File: src/rtl/primal_op_sequencer_if.sv
// Bundle of request, engine and response signals for the primal op sequencer.
// The sequencer takes the slave view; its environment (requester, engine, consumer) the master view.
interface primal_op_sequencer_if;
    logic        req_valid;
    logic        req_ready;
    logic [1:0]  req_op;
    logic [31:0] req_a;
    logic [31:0] req_b;

    logic [31:0] eng_prime_a;
    logic [31:0] eng_prime_b;
    logic [1:0]  eng_op;
    logic        eng_compute;
    logic [31:0] eng_result;
    logic [31:0] eng_t1_remainder;
    logic        eng_valid;
    logic        eng_violation;

    logic        rsp_valid;
    logic        rsp_ready;
    logic [31:0] rsp_result;
    logic [7:0]  rsp_remain_a;
    logic [7:0]  rsp_remain_b;
    logic [1:0]  rsp_op;
    logic        rsp_violation;
    logic        rsp_format_err;
    logic        rsp_timeout;

    logic        busy;
    logic [15:0] seq_count;

    modport slave (
        input  req_valid, req_op, req_a, req_b,
        input  eng_result, eng_t1_remainder, eng_valid, eng_violation,
        input  rsp_ready,
        output req_ready,
        output eng_prime_a, eng_prime_b, eng_op, eng_compute,
        output rsp_valid, rsp_result, rsp_remain_a, rsp_remain_b, rsp_op,
        output rsp_violation, rsp_format_err, rsp_timeout,
        output busy, seq_count
    );

    modport master (
        output req_valid, req_op, req_a, req_b,
        output eng_result, eng_t1_remainder, eng_valid, eng_violation,
        output rsp_ready,
        input  req_ready,
        input  eng_prime_a, eng_prime_b, eng_op, eng_compute,
        input  rsp_valid, rsp_result, rsp_remain_a, rsp_remain_b, rsp_op,
        input  rsp_violation, rsp_format_err, rsp_timeout,
        input  busy, seq_count
    );
endinterface

File: src/rtl/primal_op_sequencer.sv
// Initiator-side driver for the primal math engine: buffers requests in a FIFO, launches
// each one, waits out the helical latency and returns the captured, unpacked result.
module primal_op_sequencer #(
    parameter int DEPTH          = 4,
    parameter int BREATH_CYCLES  = 20,
    parameter int TIMEOUT_CYCLES = 64
) (
    input  logic                  clk,
    input  logic                  rst_n,
    primal_op_sequencer_if.slave  bus
);

    localparam int PTR_W    = $clog2(DEPTH);
    localparam int CNT_W    = PTR_W + 1;
    localparam int WAIT_MAX = (BREATH_CYCLES > TIMEOUT_CYCLES) ? BREATH_CYCLES : TIMEOUT_CYCLES;
    localparam int TMR_W    = $clog2(WAIT_MAX + 1);

    typedef enum logic [2:0] {IDLE, LAUNCH, BREATHE, CHECK, RESPOND} state_t;

    typedef struct packed {
        logic [1:0]  op;
        logic [31:0] a;
        logic [31:0] b;
    } req_t;

    req_t             fifo_mem [DEPTH];
    logic [PTR_W-1:0] wr_ptr;
    logic [PTR_W-1:0] rd_ptr;
    logic [CNT_W-1:0] count;
    logic             push;
    logic             pop;
    req_t             head;

    state_t           state;
    logic [TMR_W-1:0] timer;
    logic [1:0]       cur_op;

    // Ready looks only at the registered count, so a full FIFO refuses even while popping.
    assign bus.req_ready = (count != CNT_W'(DEPTH));
    assign push          = bus.req_valid && bus.req_ready;
    assign pop           = (state == IDLE) && (count != '0);
    assign head          = fifo_mem[rd_ptr];
    assign bus.busy      = (state != IDLE) || (count != '0);

    always_ff @(posedge clk) begin
        if (push) begin
            fifo_mem[wr_ptr] <= '{op: bus.req_op, a: bus.req_a, b: bus.req_b};
        end
    end

    always_ff @(posedge clk or negedge rst_n) begin
        if (!rst_n) begin
            wr_ptr <= '0;
            rd_ptr <= '0;
            count  <= '0;
        end else begin
            if (push) wr_ptr <= wr_ptr + 1'b1;
            if (pop)  rd_ptr <= rd_ptr + 1'b1;
            count <= count + CNT_W'(push) - CNT_W'(pop);
        end
    end

    always_ff @(posedge clk or negedge rst_n) begin
        if (!rst_n) begin
            state              <= IDLE;
            timer              <= '0;
            cur_op             <= '0;
            bus.eng_prime_a    <= '0;
            bus.eng_prime_b    <= '0;
            bus.eng_op         <= '0;
            bus.eng_compute    <= 1'b0;
            bus.rsp_valid      <= 1'b0;
            bus.rsp_result     <= '0;
            bus.rsp_remain_a   <= '0;
            bus.rsp_remain_b   <= '0;
            bus.rsp_op         <= '0;
            bus.rsp_violation  <= 1'b0;
            bus.rsp_format_err <= 1'b0;
            bus.rsp_timeout    <= 1'b0;
            bus.seq_count      <= '0;
        end else begin
            case (state)
                IDLE: begin
                    if (pop) begin
                        bus.eng_prime_a <= head.a;
                        bus.eng_prime_b <= head.b;
                        bus.eng_op      <= head.op;
                        cur_op          <= head.op;
                        bus.eng_compute <= 1'b1;
                        state           <= LAUNCH;
                    end
                end
                LAUNCH: begin
                    bus.eng_compute <= 1'b0;
                    timer           <= '0;
                    state           <= BREATHE;
                end
                BREATHE: begin
                    if (timer == TMR_W'(BREATH_CYCLES - 1)) begin
                        timer <= '0;
                        state <= CHECK;
                    end else begin
                        timer <= timer + 1'b1;
                    end
                end
                CHECK: begin
                    // A valid result on the final counted cycle still wins over the timeout.
                    if (bus.eng_valid) begin
                        bus.rsp_result     <= bus.eng_result;
                        bus.rsp_remain_a   <= bus.eng_t1_remainder[23:16];
                        bus.rsp_remain_b   <= bus.eng_t1_remainder[31:24];
                        bus.rsp_violation  <= bus.eng_violation;
                        bus.rsp_format_err <= |bus.eng_t1_remainder[15:0];
                        bus.rsp_timeout    <= 1'b0;
                        bus.rsp_op         <= cur_op;
                        bus.rsp_valid      <= 1'b1;
                        state              <= RESPOND;
                    end else if (timer == TMR_W'(TIMEOUT_CYCLES)) begin
                        bus.rsp_result     <= '0;
                        bus.rsp_remain_a   <= '0;
                        bus.rsp_remain_b   <= '0;
                        bus.rsp_violation  <= 1'b0;
                        bus.rsp_format_err <= 1'b0;
                        bus.rsp_timeout    <= 1'b1;
                        bus.rsp_op         <= cur_op;
                        bus.rsp_valid      <= 1'b1;
                        state              <= RESPOND;
                    end else begin
                        timer <= timer + 1'b1;
                    end
                end
                RESPOND: begin
                    if (bus.rsp_ready) begin
                        bus.rsp_valid <= 1'b0;
                        bus.seq_count <= bus.seq_count + 16'd1;
                        state         <= IDLE;
                    end
                end
                default: state <= IDLE;
            endcase
        end
    end

endmodule

File: src/flat_wrapper.sv
// flat-port wrapper written by rule: the top's interface ports become plain ports
module primal_op_sequencer_flat 
#(
    parameter int DEPTH          = 4,
    parameter int BREATH_CYCLES  = 20,
    parameter int TIMEOUT_CYCLES = 64
)
  (clk, rst_n, bus_req_valid, bus_req_op, bus_req_a, bus_req_b, bus_eng_result, bus_eng_t1_remainder, bus_eng_valid, bus_eng_violation, bus_rsp_ready, bus_req_ready, bus_eng_prime_a, bus_eng_prime_b, bus_eng_op, bus_eng_compute, bus_rsp_valid, bus_rsp_result, bus_rsp_remain_a, bus_rsp_remain_b, bus_rsp_op, bus_rsp_violation, bus_rsp_format_err, bus_rsp_timeout, bus_busy, bus_seq_count);
  primal_op_sequencer_if bus_i ();
  input  logic clk;
  input  logic rst_n;
  input wire logic [$bits(bus_i.req_valid)-1:0] bus_req_valid;
  input wire logic [$bits(bus_i.req_op)-1:0] bus_req_op;
  input wire logic [$bits(bus_i.req_a)-1:0] bus_req_a;
  input wire logic [$bits(bus_i.req_b)-1:0] bus_req_b;
  input wire logic [$bits(bus_i.eng_result)-1:0] bus_eng_result;
  input wire logic [$bits(bus_i.eng_t1_remainder)-1:0] bus_eng_t1_remainder;
  input wire logic [$bits(bus_i.eng_valid)-1:0] bus_eng_valid;
  input wire logic [$bits(bus_i.eng_violation)-1:0] bus_eng_violation;
  input wire logic [$bits(bus_i.rsp_ready)-1:0] bus_rsp_ready;
  output wire logic [$bits(bus_i.req_ready)-1:0] bus_req_ready;
  output wire logic [$bits(bus_i.eng_prime_a)-1:0] bus_eng_prime_a;
  output wire logic [$bits(bus_i.eng_prime_b)-1:0] bus_eng_prime_b;
  output wire logic [$bits(bus_i.eng_op)-1:0] bus_eng_op;
  output wire logic [$bits(bus_i.eng_compute)-1:0] bus_eng_compute;
  output wire logic [$bits(bus_i.rsp_valid)-1:0] bus_rsp_valid;
  output wire logic [$bits(bus_i.rsp_result)-1:0] bus_rsp_result;
  output wire logic [$bits(bus_i.rsp_remain_a)-1:0] bus_rsp_remain_a;
  output wire logic [$bits(bus_i.rsp_remain_b)-1:0] bus_rsp_remain_b;
  output wire logic [$bits(bus_i.rsp_op)-1:0] bus_rsp_op;
  output wire logic [$bits(bus_i.rsp_violation)-1:0] bus_rsp_violation;
  output wire logic [$bits(bus_i.rsp_format_err)-1:0] bus_rsp_format_err;
  output wire logic [$bits(bus_i.rsp_timeout)-1:0] bus_rsp_timeout;
  output wire logic [$bits(bus_i.busy)-1:0] bus_busy;
  output wire logic [$bits(bus_i.seq_count)-1:0] bus_seq_count;
  assign bus_i.req_valid = bus_req_valid;
  assign bus_i.req_op = bus_req_op;
  assign bus_i.req_a = bus_req_a;
  assign bus_i.req_b = bus_req_b;
  assign bus_i.eng_result = bus_eng_result;
  assign bus_i.eng_t1_remainder = bus_eng_t1_remainder;
  assign bus_i.eng_valid = bus_eng_valid;
  assign bus_i.eng_violation = bus_eng_violation;
  assign bus_i.rsp_ready = bus_rsp_ready;
  assign bus_req_ready = bus_i.req_ready;
  assign bus_eng_prime_a = bus_i.eng_prime_a;
  assign bus_eng_prime_b = bus_i.eng_prime_b;
  assign bus_eng_op = bus_i.eng_op;
  assign bus_eng_compute = bus_i.eng_compute;
  assign bus_rsp_valid = bus_i.rsp_valid;
  assign bus_rsp_result = bus_i.rsp_result;
  assign bus_rsp_remain_a = bus_i.rsp_remain_a;
  assign bus_rsp_remain_b = bus_i.rsp_remain_b;
  assign bus_rsp_op = bus_i.rsp_op;
  assign bus_rsp_violation = bus_i.rsp_violation;
  assign bus_rsp_format_err = bus_i.rsp_format_err;
  assign bus_rsp_timeout = bus_i.rsp_timeout;
  assign bus_busy = bus_i.busy;
  assign bus_seq_count = bus_i.seq_count;
  primal_op_sequencer #(.DEPTH(DEPTH), .BREATH_CYCLES(BREATH_CYCLES), .TIMEOUT_CYCLES(TIMEOUT_CYCLES)) u_core (.clk(clk), .rst_n(rst_n), .bus(bus_i));
endmodule
File: config.mk
export PLATFORM = ihp-sg13g2
export DESIGN_NAME = primal_op_sequencer_flat
export DESIGN_NICKNAME = d
export VERILOG_FILES = /design/src/rtl/primal_op_sequencer_if.sv /design/src/rtl/primal_op_sequencer.sv /design/src/flat_wrapper.sv
export SDC_FILE = /design/constraint.sdc
export NUM_CORES = 1
export LEC_CHECK = 0
export ABC_AREA = 0
export BUFFER_PORTS_ARGS = -buffer_cell sg13g2_buf_4
export CAP_MARGIN = 0
export CORE_MARGIN = 25
export CORE_UTILIZATION = 35
export CTS_BUF_LIST = sg13g2_buf_4
export CTS_CLUSTER_SIZE = 8
export DETAILED_ROUTE_END_ITERATION = 8
export GPL_TIMING_DRIVEN = 0
export HOLD_SLACK_MARGIN = 0.02
export PLACE_DENSITY = 0.63
export SYNTH_ARGS = -nofsm -noshare
export SYNTH_HDL_FRONTEND = slang
export SYNTH_SLANG_ARGS = --single-unit
export TNS_END_PERCENT = 100
File: constraint.sdc
create_clock -name clk -period 1.1 [get_ports clk]
set_input_delay 0.11 -clock clk [delete_from_list [all_inputs] [get_ports clk]]
set_output_delay 0.11 -clock clk [all_outputs]
set_load 0.1 [all_outputs]
Word level (Yosys, flattened, before mapping)
Memory sizes are Yosys's and may differ from the RTL's. A register that Yosys moved wholly into a read port is not among the register bits.
Index checks and enable logic that the tools add are counted.
{ "word_totals": {"reg_bits": 88, "ram_bits": 264, "input_bits": 136, "out_inout_bits": 139, "wordCells": 83, "n_memories": 1} }
{ "op_classes": {"addsub": 6, "n_eq_ne": 13, "muxes": 29, "n_reduce_logical": 19} }
{ "memory_table": {"columns": ["name", "depth", "word_bits", "read_ports", "rd_ports_with_merged_regs", "wr", "line_no", "rtl"], "rows": [
  ["u_core.fifo_mem", 4, 66, 1, 1, 1, "primal_op_sequencer.sv:26", "req_t fifo_mem [DEPTH];"]
]} }
{ "op_table": {"columns": ["op", "count"], "rows": [
  ["32-bit two-way mux", 2],
  ["8-bit two-way mux", 3],
  ["7-bit two-way mux", 3],
  ["7-bit one-hot mux with 3 select lines", 1],
  ["16-bit by 1-bit adder with 16-bit output, second input constant", 1],
  ["16-bit OR reduction", 1],
  ["3-bit two-way mux", 5],
  ["3-bit one-hot mux with 5 select lines", 1],
  ["1-bit two-way mux", 10],
  ["3-bit nonzero test", 3],
  ["2-bit AND reduction", 4],
  ["7-bit by 1-bit adder with 7-bit output, second input constant", 1],
  ["7-bit by 5-bit equality test with 1-bit output, second input constant", 1],
  ["7-bit equality test, second input constant", 1],
  ["3-bit by 2-bit equality test with 1-bit output, second input constant", 2],
  ["2-bit inequality test, second input constant", 3],
  ["3-bit AND reduction", 2],
  ["2-bit nonzero test", 3],
  ["2-bit by 1-bit adder with 2-bit output, second input constant", 2],
  ["2-bit two-way mux", 2],
  ["2-bit by 1-bit inequality test with 1-bit output, second input constant", 2],
  ["1-bit one-hot mux with 2 select lines", 2],
  ["4-bit AND reduction", 1],
  ["3-bit by 1-bit adder with 3-bit output", 1],
  ["other kinds (9)", 10]
]} }

Longest topological paths before layout
Gate-level depths: netlist of run 1.
{ "logic_depth": {"word_depth": 4, "ltp_mapped": 9, "mapped_depth_nobuf": 5} }

Least setup slack after synthesis of run 1
No wires, ideal clock.
{ "synth_timing": {"kind": "flip-flop to flip-flop", "startpoint": "register u_core.bus.seq_count[2] (netlist name)", "endpoint": "register u_core.bus.seq_count[13] (netlist name)", "setup_ns": 0.138, "t_arrival_ns": 1.305, "required_time_ns": 0.962, "path_slack_ns": -0.343, "stages_incl_launch_ff": 7, "n_path_buf": 1, "period_less_slack_ns": 1.443, "path_cell_list": "dfrbpq_1 -> nand4_1 -> nor4_2 -> and2_1 -> buf_2 -> nand4_1 -> xnor2_1"} }
{ "synth_between": {"elab_chain_len": 1} }
{ "synth_rtl": {"columns": ["item", "line_no", "rtl"], "rows": [
  ["16-bit by 1-bit adder with 16-bit output", "primal_op_sequencer.sv:135", "bus.seq_count <= bus.seq_count + 16'd1;"]
]} }
No other way between the ends.
A chain may end at the register's enable or synchronous reset.

Worst setup path in the final report of run 1
{ "layout_timing": {"startpoint": "register u_core.state[1]", "endpoint": "register u_core.bus.seq_count[3] (netlist name)"} }
{ "layout_between": {"elab_chain_len": 2} }
{ "layout_rtl": {"columns": ["item", "line_no", "rtl"], "rows": [
  ["start: declaration", "primal_op_sequencer.sv:34", "state_t state;"],
  ["start signal: assignment", "primal_op_sequencer.sv:65", "state <= IDLE;"],
  ["start signal: assignment", "primal_op_sequencer.sv:90", "state <= LAUNCH;"],
  ["start signal: assignment", "primal_op_sequencer.sv:96", "state <= BREATHE;"],
  ["3-bit equality test", "primal_op_sequencer.sv:82", "case (state)"],
  ["2-bit AND reduction (no line)", null, null]
]} }
No other way between the ends.

==> Flow_metrics.wiki, run 1 <==
{| class="wikitable"
! Metric !! Value
|-
| Run status || finished with violations
|-
| Violated checks || fanout limit, setup timing
|-
| Cell with the most instances after synthesis || sg13g2_dfrbpq_1
|-
| Layout overhead on the synthesized area || 52.5%
|-
| Number of antenna violations at the first check in global routing || 1
|-
| Actual transition at the worst max-transition pin || 0.398 ns
|-
| Kind of cell adding the most delay to the critical path || simple AND/OR/NAND/NOR gates
|-
| TritonCTS clock tree || done
|-
| Clock Latency Late Sink || about 0.52 ns
|-
| Total via count in the routed design || 12,200
|-
| Routed Metal3 length || 39,000 um
|-
| Sum of buffers and inverters on the critical path || 3
|-
| Clock period minus worst slack || ~1.3 ns
|-
| Largest fanout on the critical path || 7
|-
| Worst clock skew on the final layout || 0.0222 ns
|-
| Maximum count of clock buffers along a single path || 3
|-
| Highest-delay cell along the critical path || sg13g2_nor3_1
|-
| Routed wire length on Metal4 || 1870 um
|-
| Final Hold Vio Count || 0
|-
| Pleak || 3.22 uW
|-
| Clk slew on worst S/H paths || 0.05 ns
|-
| Worst-case headroom to the max-slew limit || 84.1%
|-
| Half-perimeter wire length of the detailed placement result || around 54,000 um
|-
| Max-cap check violation count || 0
|-
| Fraction of layout instances using a drive strength above 1 || 31.0%
|-
| Boundary pin count || about 280
|-
| Post-DR wirelength/cell || 36.4 um
|-
| Final setup vio count || 385
|-
| First-pass GRT wire length || 107,000 um
|-
| Origin of the worst setup path || u_core.state[1]
|-
| Non-filler cells, final || 2,162
|-
| Initial cell density of the core || 35.4%
|-
| Number of H-tree levels || 4
|-
| Number of cells on the worst hold path || 4
|-
| Drt initial violations || about 530
|-
| Horizontal extent of the die || 355 um
|-
| Number of slew-limit violations in the final report || 0
|-
| Total Power || 73,400 uW
|-
| Area share of the leading cell type in the synthesized netlist || 62.9%
|-
| Detailed-route DRC error count || 0
|-
| CP Capture Type || register
|-
| Max IR drop VDD || ~15,000 uV
|-
| Areal power density over the cells || roughly 1500 nW/um^2
|-
| Minimum setup slack in the final design || -0.229 ns
|-
| Synth top cells by count || sg13g2_dfrbpq_1 (418), sg13g2_mux2_1 (333), sg13g2_mux4_1 (66), sg13g2_inv_1 (58), sg13g2_a22oi_1 (53)
|-
| Synthesized flop and latch total || 418
|-
| Std cell rows || 80
|-
| TritonCTS Sinks || 418
|-
| Number of nets in the finished design || 2,253
|-
| CP most frequent cell || sg13g2_buf_8
|-
| Maximum clock rate || 752 MHz
|-
| Mean Syn Cell Area || 28.2 um^2
|-
| Clock tree root driver cell || sg13g2_buf_4
|-
| Total global routing overflow || 0
|-
| Final weighted congestion in routability-driven placement || 0.634
|-
| Worst Reg2Reg Path Length in Cells || 7
|-
| Critical Setup Path Class || register to register
|-
| Largest net degree at the start of global routing || 17
|-
| Top cells by area in the synthesized netlist || sg13g2_dfrbpq_1 (63%), sg13g2_mux2_1 (19%), sg13g2_mux4_1 (7.7%)
|-
| Cell total after placement || 1,782
|-
| Number of global-route vias before repair || 13,200
|-
| Startpoint of the worst register-to-register path || u_core.state[1]
|-
| Cell-by-cell listing of the critical path || buf_8 -> buf_8 -> buf_1 -> nor3_1 -> and3_1 -> nand2_1 -> xnor2_1
|-
| Unrepaired setup endpoints after global routing || yes
|-
| Sequential share of the synthesized area || 62.9%
|-
| Core Box Area || roughly 92,000 um^2
|-
| Count of input and output buffers || approximately 270
|-
| Total CTS buffers || 93
|-
| Startpoint kind of the worst setup timing path || register
|-
| Predominant post-synthesis flop cell || sg13g2_dfrbpq_1
|-
| Type of the worst min-delay path || input pin to register
|-
| Area of the die || 126,000 um^2
|-
| Share of the clock period used by the worst path || 121%
|-
| Detailed-routing wirelength on Metal2 || 37,800 um
|-
| Stages on worst setup path || 7
|-
| Synth area leader || sg13g2_dfrbpq_1
|-
| Worst endpoint required time || 1.48 ns
|-
| Post-synthesis cell area || around 33,000 um^2
|-
| Yosys Warn Count || 1
|-
| First-pass iteration count of the detailed router || 4
|-
| Setup slack, reg-to-reg || -0.23 ns
|-
| Count of nets left with antenna violations after detail routing || 0
|-
| Worst Path Arrival || about 1.7 ns
|-
| All-Layer GR Usage || 7.59%
|-
| Detailed Route WL || 78,800 um
|-
| Filler cells || 4,521
|-
| Count of unique library cells instantiated by Yosys || 36
|-
| Tap cell instance count || 0
|-
| Vertical extent of the die || around 350 um
|-
| Pins over their fanout limit || 1
|-
| Post-synthesis instance total || 1,154
|-
| DR vias/cell || roughly 5.6
|-
| Crit-path max cell delay || roughly 0.3 ns
|-
| Hold_sp || bus_eng_t1_remainder[16]
|}
path summary, 6_finish.rpt:
check	to
setup / recovery	u_core.bus.seq_count[3]
hold / removal	u_core.bus.rsp_remain_a[0]
setup reg to reg	u_core.bus.seq_count[3]
hold reg to reg	u_core.bus.rsp_timeout
max in group asynchronous	u_core.bus.seq_count[11]
min in group asynchronous	u_core.bus.eng_prime_b[6]
registers in the layout (all words and copies together), names as in the netlist, 3 cells and up:
name                     flops
u_core.timer                 7
u_core.fifo_mem            264
u_core.count                 3
u_core.bus.rsp_remain_b      8
u_core.state                 3
u_core.bus.rsp_result       32
u_core.bus.rsp_remain_a      8
u_core.bus.eng_prime_a      32
u_core.bus.eng_prime_b      32
u_core.bus.seq_count        16
cell type report:
class	count	area, um^2	area share, %
diodes	1	5.44	0.0110
plain buffers	69	2010	4.05
clock buffers	97	1410	2.84
clock inverters	42	265	0.534
inverters	59	325	0.654
multi-input cells	594	10700	21.5
flip-flops and latches	418	20600	41.4
tie cells	264	1920	3.86
repair buffers	618	12400	25.1
per-layer routing:
layer	vias up	GRT usage (%)	part of all wire (%)
Metal5	-	0.0404	0
Metal4	0	0.0200	2.4
Metal3	246	14.2	50
Metal2	5596	16.2	48
Metal1	6321	-	-
stage by stage:
| step | hold slack (ns) | TNS [ns] | cell area [um^2] | worst slack [ns] | util, % |
|---|---|---|---|---|---|
| floorplan | 0.207 | -0.862 | 34500 | -0.156 | - |
| global placement | 0.272 | -102.78 | 38500 | -0.469 | 41.8 |
| detailed placement | 0.273 | -240.26 | 39100 | -0.930 | 42.5 |
| CTS | -0.231 | -49.85 | 45700 | -0.222 | 49.7 |
| global route | 0.0652 | -79.90 | 49600 | -0.351 | 53.9 |
| finish | 0.159 | -41.00 | 49600 | -0.229 | 53.9 |
placed cells by master (no fill, tap or decap), types with 4 or more instances in the layout:
master                instances
sg13g2_dfrbpq_2              49
sg13g2_mux4_1                66
sg13g2_a22oi_1               53
sg13g2_tiehi                264
sg13g2_mux2_1               333
sg13g2_inv_2                 16
sg13g2_nand2_2                8
sg13g2_buf_16               107
sg13g2_nor3_1                 5
sg13g2_o21ai_1               19
sg13g2_nand4_1                8
sg13g2_buf_1                 85
sg13g2_inv_1                 83
sg13g2_nor3_2                 7
sg13g2_and2_1                 4
sg13g2_nand2_1                7
sg13g2_nor4_1                 7
sg13g2_xnor2_1               13
sg13g2_nand3_1               12
sg13g2_nor2_1                 9
sg13g2_buf_4                256
sg13g2_buf_8                187
sg13g2_nor2_2                 7
sg13g2_xor2_1                 8
sg13g2_dlygate4sd3_1        126
sg13g2_buf_2                 23
sg13g2_dfrbpq_1             369
sg13g2_a21oi_1                7
kinds of logic after synthesis:
kind of cell,count (synthesis),synth area share (%)
and+or+nand+nor,92,2.69
DFF,418,62.9
AOI/OAI and AO/OA,82,2.62
muxes,399,26.3
other,1,0.0223
buffers and inverters,141,4.49
xor gates and xnor gates,21,0.937
what timing repair did:
item,4_1_cts,5_1_grt
endpoints found under the setup margin,412,526
gates resized for setup,278,357
endpoints found under the hold margin,331,7
hold buffers,124,2
setup buffers,64,68
pin swaps,15,64
worst min-delay path, delay by kind of cell:
kind,cells,cell delay [ns]
buf+inv,3,0.48
compound gates,1,0.06
report_power, final:
group / total [uW] / internal [uW] / switching [uW]
sequential: 33700 / 30600 / 3010
clock: 7300 / 3390 / 3910
combinational: 32400 / 17900 / 14500
total: 73400 / 51900 / 21400
(Power assumes the default switching activity.)
==> run 2, diff against run 1 <==
- ABC_AREA: 0 -> 1
- PLACE_DENSITY: 0.63 -> 0.62
- TNS_END_PERCENT: 100 -> 20
==> run 2 against run 1 <==
The run ends with hold timing, fanout limit, setup timing unresolved. Core utilization grew 0.33 points. Critical path type unchanged. Sequential cell count is the same. Highest routed layer is now Metal5. First-iteration DRC count grew 55%. Setup slack lost 0.016 ns. Final area grew 1.2%. Clock skew shrank 0.0055 ns. Count of clock-buffer cells in the layout is the same. Power shrank 0.32%.
==> Flow_metrics.wiki, run 2 <==
{| class="wikitable"
! Metric !! Value
|-
| Core Box Area || 92,600 um^2
|-
| Layout overhead on the synthesized area || 52.4%
|-
| Final setup vio count || between 300 and 400
|-
| Non-filler cells, final || 2,959
|-
| Boundary pin count || between 200 and 300
|-
| Max IR drop VDD || 30,400 uV
|-
| Multiplexer share of the synthesized area || 3.63%
|-
| Cell-by-cell listing of the critical path || inv_2 -> nand3b_1 -> nand2_2 -> buf_2 -> inv_4 -> nand3_1 -> buf_8 -> buf_16 -> buf_1 -> buf_16 -> buf_16 -> o21ai_1
|-
| Highest-delay cell along the critical path || sg13g2_dfrbpq_2
|-
| TritonCTS Sinks || 418
|-
| Critical Setup Path Class || register to register
|-
| Drt initial violations || between 800 and 900
|-
| DR vias/cell || 5.58
|-
| Cell total after placement || ~2,600
|-
| Fraction of layout instances using a drive strength above 1 || 26.0%
|-
| Worst endpoint required time || 1.45 ns
|-
| Number of H-tree levels || 4
|-
| Post-synthesis compound-gate area fraction || 16.6%
|-
| Largest fanout on the critical path || 8
|-
| Final Hold Vio Count || 1
|-
| Number of slew-limit violations in the final report || 0
|-
| Number of antenna violations at the first check in global routing || 0
|-
| First-pass iteration count of the detailed router || 5
|-
| Mean Syn Cell Area || 17.3 um^2
|-
| Startpoint of the worst register-to-register path || u_core.count[1]
|-
| Area of the die || between 100,000 and 150,000 um^2
|-
| Minimum setup slack in the final design || -0.245 ns
|-
| Max FFs per register || 264
|-
| Total via count in the routed design || around 17,000
|-
| Largest family of logic cells by synthesized area || compound AO/OA/AOI/OAI gates
|-
| Final weighted congestion in routability-driven placement || between 0.6 and 0.7
|-
| Worst Path Arrival || 1.69 ns
|-
| Startpoint kind of the worst setup timing path || register
|-
| Top library cells by usage in the layout, fill and taps aside || sg13g2_o21ai_1 (520), sg13g2_dfrbpq_1 (404), sg13g2_buf_4 (383)
|-
| Total CTS buffers || 92
|-
| Synthesized flop and latch total || approximately 420
|-
| Synth area leader || sg13g2_dfrbpq_1
|-
| Largest reg by FF count || u_core.fifo_mem
|-
| Count of antenna diodes in the layout || 0
|-
| Half-perimeter wire length of the detailed placement result || 67,100 um
|-
| Maximum count of clock buffers along a single path || 3
|-
| Total Power || 73,100 uW
|-
| Initial cell density of the core || 35.6%
|-
| Areal power density over the cells || 1460 nW/um^2
|-
| Detailed-route DRC error count || 0
|-
| Clk slew on worst S/H paths || 0.05 ns
|-
| Unrepaired setup endpoints after global routing || yes
|-
| Post-synthesis cell area || 33,000 um^2
|-
| Count of unique library cells instantiated by Yosys || 24
|-
| Clock tree root driver cell || sg13g2_buf_4
|-
| Clock Latency Late Sink || 0.48 ns
|-
| First-pass GRT wire length || 133,000 um
|-
| All-Layer GR Usage || 9.17%
|-
| Tap cell instance count || 0
|-
| Number of global-route vias before repair || between 15,000 and 20,000
|-
| Horizontal extent of the die || 357 um
|-
| Std cell rows || 80
|-
| Sequential share of the synthesized area || between 60 and 70%
|-
| Area share of the leading cell type in the synthesized netlist || 62.1%
|-
| Number of nets in the finished design || 3,045
|-
| Detailed Route WL || 94,600 um
|-
| Origin of the worst setup path || u_core.count[1]
|-
| Worst clock skew on the final layout || 0.0167 ns
|-
| CP Capture Type || register
|-
| Worst-case headroom to the max-slew limit || between 80% and 90%
|-
| Type of the worst min-delay path || input pin to register
|-
| Kind of cell adding the most delay to the critical path || buffers and inverters
|-
| CP most frequent cell || sg13g2_buf_16
|-
| Total global routing overflow || 0
|-
| Actual transition at the worst max-transition pin || 0.338 ns
|-
| Violated checks || hold timing, fanout limit, setup timing
|-
| Pleak || 3.13 uW
|-
| Yosys Warn Count || 1
|-
| TritonCTS clock tree || done
|-
| Count of input and output buffers || 274
|-
| Pins over their fanout limit || 1
|-
| Hold_sp || bus_req_valid
|-
| Maximum clock rate || 743 MHz
|-
| Crit-path max cell delay || approximately 0.2 ns
|-
| Top cells by area in the synthesized netlist || sg13g2_dfrbpq_1 (62%), sg13g2_o21ai_1 (14%), sg13g2_nand2_1 (7.3%)
|-
| Post-synthesis instance total || ~1,900
|-
| Cell with the most instances after synthesis || sg13g2_o21ai_1
|-
| Count of nets left with antenna violations after detail routing || 0
|-
| Max-cap check violation count || 0
|-
| Most common cell after layout, fill and taps aside || sg13g2_o21ai_1
|-
| Clock period minus worst slack || 1.35 ns
|-
| Simple-gate portion of the synthesized area || 10.4%
|-
| Post-DR wirelength/cell || 32.0 um
|-
| Synth top cells by count || sg13g2_o21ai_1 (520), sg13g2_dfrbpq_1 (418), sg13g2_nand2_1 (333), sg13g2_inv_1 (222), sg13g2_buf_1 (124)
|-
| Sum of buffers and inverters on the critical path || 8
|-
| Vertical extent of the die || 357 um
|-
| Share of the clock period used by the worst path || 122%
|-
| Predominant post-synthesis flop cell || sg13g2_dfrbpq_1
|-
| Worst-case hold slack || -0.0130 ns
|-
| Run status || finished with violations
|-
| Area share of xor/xnor cells in the synthesized design || 0.836%
|-
| Setup Total Neg Slack || -51.67 ns
|-
| Largest net degree at the start of global routing || 17
|}
-- run 2: layer usage --
layer,vias to the layer above,wire length (um),global-route usage (%)
Metal1,8392,-,-
Metal2,7724,45600,20.0
Metal3,379,46000,16.6
Metal4,6,2970,0.380
Metal5,-,47,0
-- run 2: worst min-delay path, stage by stage --
cell            delay [ns]
sg13g2_buf_4          0.06
sg13g2_nand2_2        0.06
sg13g2_buf_1          0.09
sg13g2_nor2_2         0.05
sg13g2_xor2_1         0.06
-- run 2: worst paths after layout --
| check | end | slack, ns | cells after the start |
|---|---|---|---|
| hold reg to reg | u_core.fifo_mem[2][60] | 0.29 | 2 |
| hold / removal | u_core.count[1] | -0.01 | 5 |
| min in group asynchronous | u_core.rd_ptr[0] | 0.10 | 2 |
| setup / recovery | u_core.fifo_mem[0][15] | -0.25 | 12 |
| max in group asynchronous | u_core.timer[1] | 0.10 | 6 |
| setup reg to reg | u_core.fifo_mem[0][15] | -0.25 | 12 |
-- run 2: cell families (layout without fill, tap and decap cells) --
group,after synthesis,after routing
compound gates,603,603
simple gates,455,455
flops,418,418
buf+inv,346,1134
mux,66,66
xor+xnor,19,19
other cells,1,264
-- run 2: power breakdown --
group	total [uW]	switching, uW	internal (uW)
Clock	7380	3980	3400
Sequential	32500	2520	30000
Combinational	33300	18900	14400
-- run 2: layout make-up --
cell class                 count  area [um^2]
clock buffer                  97         1410
clock inverter                47          290
multi-input combinational   1143        10700
sequential                   418        20500
inverter                     222         1260
buffer                       120         2920
timing repair buffer         648        11200
tie                          264         1920
fill                        4784        42400
-- run 2: stage by stage --
step / hold slack [ns] / util (%) / instance area [um^2] / setup slack [ns]
2_1_floorplan: 0.207 / - / 35700 / -0.582
3_3_place_gp: 0.271 / 42.9 / 39700 / -0.702
3_5_place_dp: 0.272 / 44.0 / 40700 / -1.03
4_1_cts: -0.0276 / 51.9 / 48000 / -0.260
5_1_grt: -0.0464 / 54.3 / 50200 / -0.355
6_report: -0.0130 / 54.3 / 50200 / -0.245
-- run 2: what timing repair did --
action,CTS,global route
endpoints found under the setup margin,418,429
hold endpoints to repair,324,6
resized for setup,420,233
hold buffers,127,1
pin swaps,47,51
setup buffers,74,40
==> run 3, diff against run 2 <==
- CORE_MARGIN: 25 -> 22
- REMOVE_ABC_BUFFERS: default -> 1
==> run 3 against run 2 <==
The flow finishes with violations (fanout limit, setup timing). Sequential power about the same. Final cell count decreased by 2.4%. Setup slack got worse by 0.086 ns. Core utilization decreased by 3.3 points. Global-route usage decreased by 0.41 points. Count of clock-buffer cells in the layout unchanged. Wire length decreased by 10%. Maximum frequency decreased by 6.0%. Non-clock buffer count decreased by 65. Die area decreased by 3.3%. Clock power about the same. Combinational power decreased by 10%. Largest cell class unchanged. Highest routed layer unchanged.
==> Flow_metrics.wiki, run 3 (same netlist as run 2, synthesis figures left out) <==
{| class="wikitable"
! Metric !! Value
|-
| Routed Metal3 length || between 40,000 and 50,000 um
|-
| TritonCTS Sinks || 418
|-
| Minimum setup slack in the final design || -0.331 ns
|-
| CP Capture Type || register
|-
| Pleak || about 3.3 uW
|-
| Detailed Route WL || 85,000 um
|-
| Horizontal extent of the die || 351 um
|-
| Number of global-route vias before repair || 16,500
|-
| Setup slack, reg-to-reg || -0.33 ns
|-
| Std cell rows || 81
|-
| Filler cells || 5,096
|-
| Largest reg by FF count || u_core.fifo_mem
|-
| R2r endpoint || u_core.count[1]
|-
| Terminating pin of the worst hold path || u_core.bus.seq_count[0]
|-
| Worst Reg2Reg Path Length in Cells || 12
|-
| Worst-case hold slack || roughly 0.0051 ns
|-
| Clk network pwr share || between 10% and 20%
|-
| Count of antenna diodes in the layout || 0
|-
| Clk slew on worst S/H paths || 0.05 ns
|-
| Share of total power consumed by net switching || 34.3%
|-
| Multi-input combinational cell area || approximately 11,000 um^2
|-
| Detailed-route DRC error count || 0
|-
| Unrepaired setup endpoints after global routing || yes
|-
| Hold buffer count at CTS || 126
|-
| Detailed-routing wirelength on Metal2 || 40,900 um
|-
| Run status || finished with violations
|-
| Cell-by-cell listing of the critical path || buf_1 -> nand2b_1 -> nor2_2 -> inv_2 -> nor2_2 -> buf_8 -> buf_16 -> inv_8 -> nor2_2 -> xnor2_1 -> buf_1 -> xor2_1
|-
| Type of the worst min-delay path || input pin to register
|-
| TritonCTS clock tree || done
|-
| Boundary pin count || around 280
|-
| Half-perimeter wire length of the detailed placement result || between 60,000 and 70,000 um
|-
| All-Layer GR Usage || 8.76%
|-
| Critical Setup Path Class || register to register
|-
| Number of cells on the worst hold path || 5
|-
| Worst-case headroom to the max-slew limit || 85.3%
|-
| Number of nets in the finished design || 2,981
|-
| CP most frequent cell || sg13g2_nor2_2
|-
| Areal power density over the cells || 1460 nW/um^2
|-
| Actual transition at the worst max-transition pin || between 0.3 and 0.4 ns
|-
| Max FFs per register || 264
|-
| Share of the clock period used by the worst path || 130%
|-
| Worst Path Arrival || 1.81 ns
|-
| Total Power || 69,700 uW
|-
| Violated checks || fanout limit, setup timing
|-
| First-pass iteration count of the detailed router || 4
|-
| Startpoint of the worst register-to-register path || u_core.state[0]
|-
| Max-cap check violation count || 0
|-
| Max IR drop VDD || approximately 21,000 uV
|-
| Number of antenna violations at the first check in global routing || 0
|-
| Worst endpoint required time || 1.48 ns
|-
| Drt initial violations || 612
|-
| Initial cell density of the core || about a third
|-
| Count of input and output buffers || around 270
|-
| DR vias/cell || 5.52
|-
| Final weighted congestion in routability-driven placement || between 0.5 and 0.6
|-
| Vertical extent of the die || roughly 350 um
|-
| First-pass GRT wire length || 124,000 um
|-
| Layout overhead on the synthesized area || 45.0%
|-
| Final setup vio count || 365
|-
| Count of nets left with antenna violations after detail routing || 0
|-
| Internal portion of total power || 45,700 uW
|-
| Startpoint kind of the worst setup timing path || register
|-
| Tap cell instance count || 0
|-
| Number of slew-limit violations in the final report || 0
|-
| Maximum count of clock buffers along a single path || 3
|-
| Final Hold Vio Count || 0
|-
| Clock period minus worst slack || 1.43 ns
|-
| Pins over their fanout limit || 1
|-
| Largest net degree at the start of global routing || 17
|-
| Clock tree root driver cell || sg13g2_buf_4
|-
| Storage cell area || around 20,000 um^2
|-
| Maximum clock rate || about 700 MHz
|-
| Total global routing overflow || 0
|-
| Logic pwr share || around 43%
|-
| Fraction of layout instances using a drive strength above 1 || 22.5%
|-
| Relative contribution of sequential cells to total power || 46.5%
|-
| Highest-delay cell along the critical path || sg13g2_dfrbpq_2
|-
| Clock Latency Late Sink || 0.52 ns
|-
| Total via count in the routed design || roughly 16,000
|-
| Routed wire length on Metal4 || 1840 um
|-
| Switch Pwr || 23,900 uW
|-
| Crit-path max cell delay || approximately 0.21 ns
|-
| Core Box Area || 93,900 um^2
|-
| Area of the die || 123,000 um^2
|-
| Most common cell after layout, fill and taps aside || sg13g2_o21ai_1
|-
| Worst clock skew on the final layout || between 0.015 and 0.02 ns
|-
| Post-DR wirelength/cell || 29.4 um
|-
| Total CTS buffers || 93
|-
| Setup Total Neg Slack || -38.76 ns
|-
| Hold_sp || bus_rsp_ready
|-
| Largest fanout on the critical path || 3
|-
| Top library cells by usage in the layout, fill and taps aside || sg13g2_o21ai_1 (520), sg13g2_dfrbpq_1 (408), sg13g2_buf_4 (399)
|-
| Number of H-tree levels || 4
|}
-- run 3: cell count changes in the layout (fill, tap and decap cells not counted), sizes merged --
cell,previous run,this run
dlygate4sd2,2,0
inv,269,263
buf,737,674
-- run 3: power groups by stage --
stage | registers, uW | logic [uW] | clock network, uW
2_1_floorplan | 38800 | 8510 | 0
3_3_place_gp | 32500 | 19100 | 0
3_5_place_dp | 32500 | 23500 | 0
4_1_cts | 32300 | 26600 | 7420
5_1_grt | 32800 | 32000 | 8140
6_report | 32400 | 29900 | 7370
-- run 3: layout make-up --
class	instances	area share, %
inverter	222	2.66
tie	264	4.01
clock buffer	97	2.94
multi-input combinational	1143	22.0
clock inverter	41	0.543
timing repair buffer	703	25.0
sequential	418	42.9
-- run 3: worst max-delay path by stage --
| stage | slack, ns | startpoint | depth (start not counted) | end |
|---|---|---|---|---|
| 2_1_floorplan | -2.81 | u_core.count[1] | 6 | u_core.fifo_mem[0][0] |
| 3_3_place_gp | -5.95 | u_core.rd_ptr[0] | 4 | u_core.bus.eng_prime_b[17] |
| 3_5_place_dp | -1.19 | u_core.rd_ptr[0] | 12 | u_core.bus.eng_prime_a[30] |
| 4_1_cts | -0.36 | u_core.state[1] | 10 | u_core.bus.seq_count[14] |
| 5_1_grt | -0.43 | u_core.state[0] | 12 | u_core.count[1] |
| 6_report | -0.33 | u_core.state[0] | 12 | u_core.count[1] |
-- run 3: stage by stage --
step	utilization, %	area (um^2)	cells	setup slack (ns)
global placement	40.4	38000	2321	-5.95
detailed placement	42.1	39600	2543	-1.19
finish	50.9	47800	2888	-0.331
CTS	48.2	45300	2830	-0.359
global route	50.9	47800	2888	-0.432
floorplan	-	34000	2047	-2.81
-- run 3: routing by layer --
layer   vias to the layer above  GRT usage, %  part of all wire, %
Metal5                        -             0                0.060
Metal4                        5        0.0484                  2.2
Metal3                      239          15.8                   50
Metal2                     7455          19.4                   48
Metal1                     8253             -                    -
-- run 3: what timing repair did --
item | CTS | global route
pin swaps | 23 | 31
endpoints found under the setup margin | 428 | 515
cloned | 0 | 0
setup buffers | 29 | 61
hold endpoints to repair | 328 | 6
resized for setup | 369 | 230
-- run 3: critical path: cells and delay by family, from the launching register on --
kind | cells | cell delay (ns)
buf+inv | 6 | 0.45
xor+xnor | 2 | 0.27
flops | 1 | 0.21
simple gates | 4 | 0.38
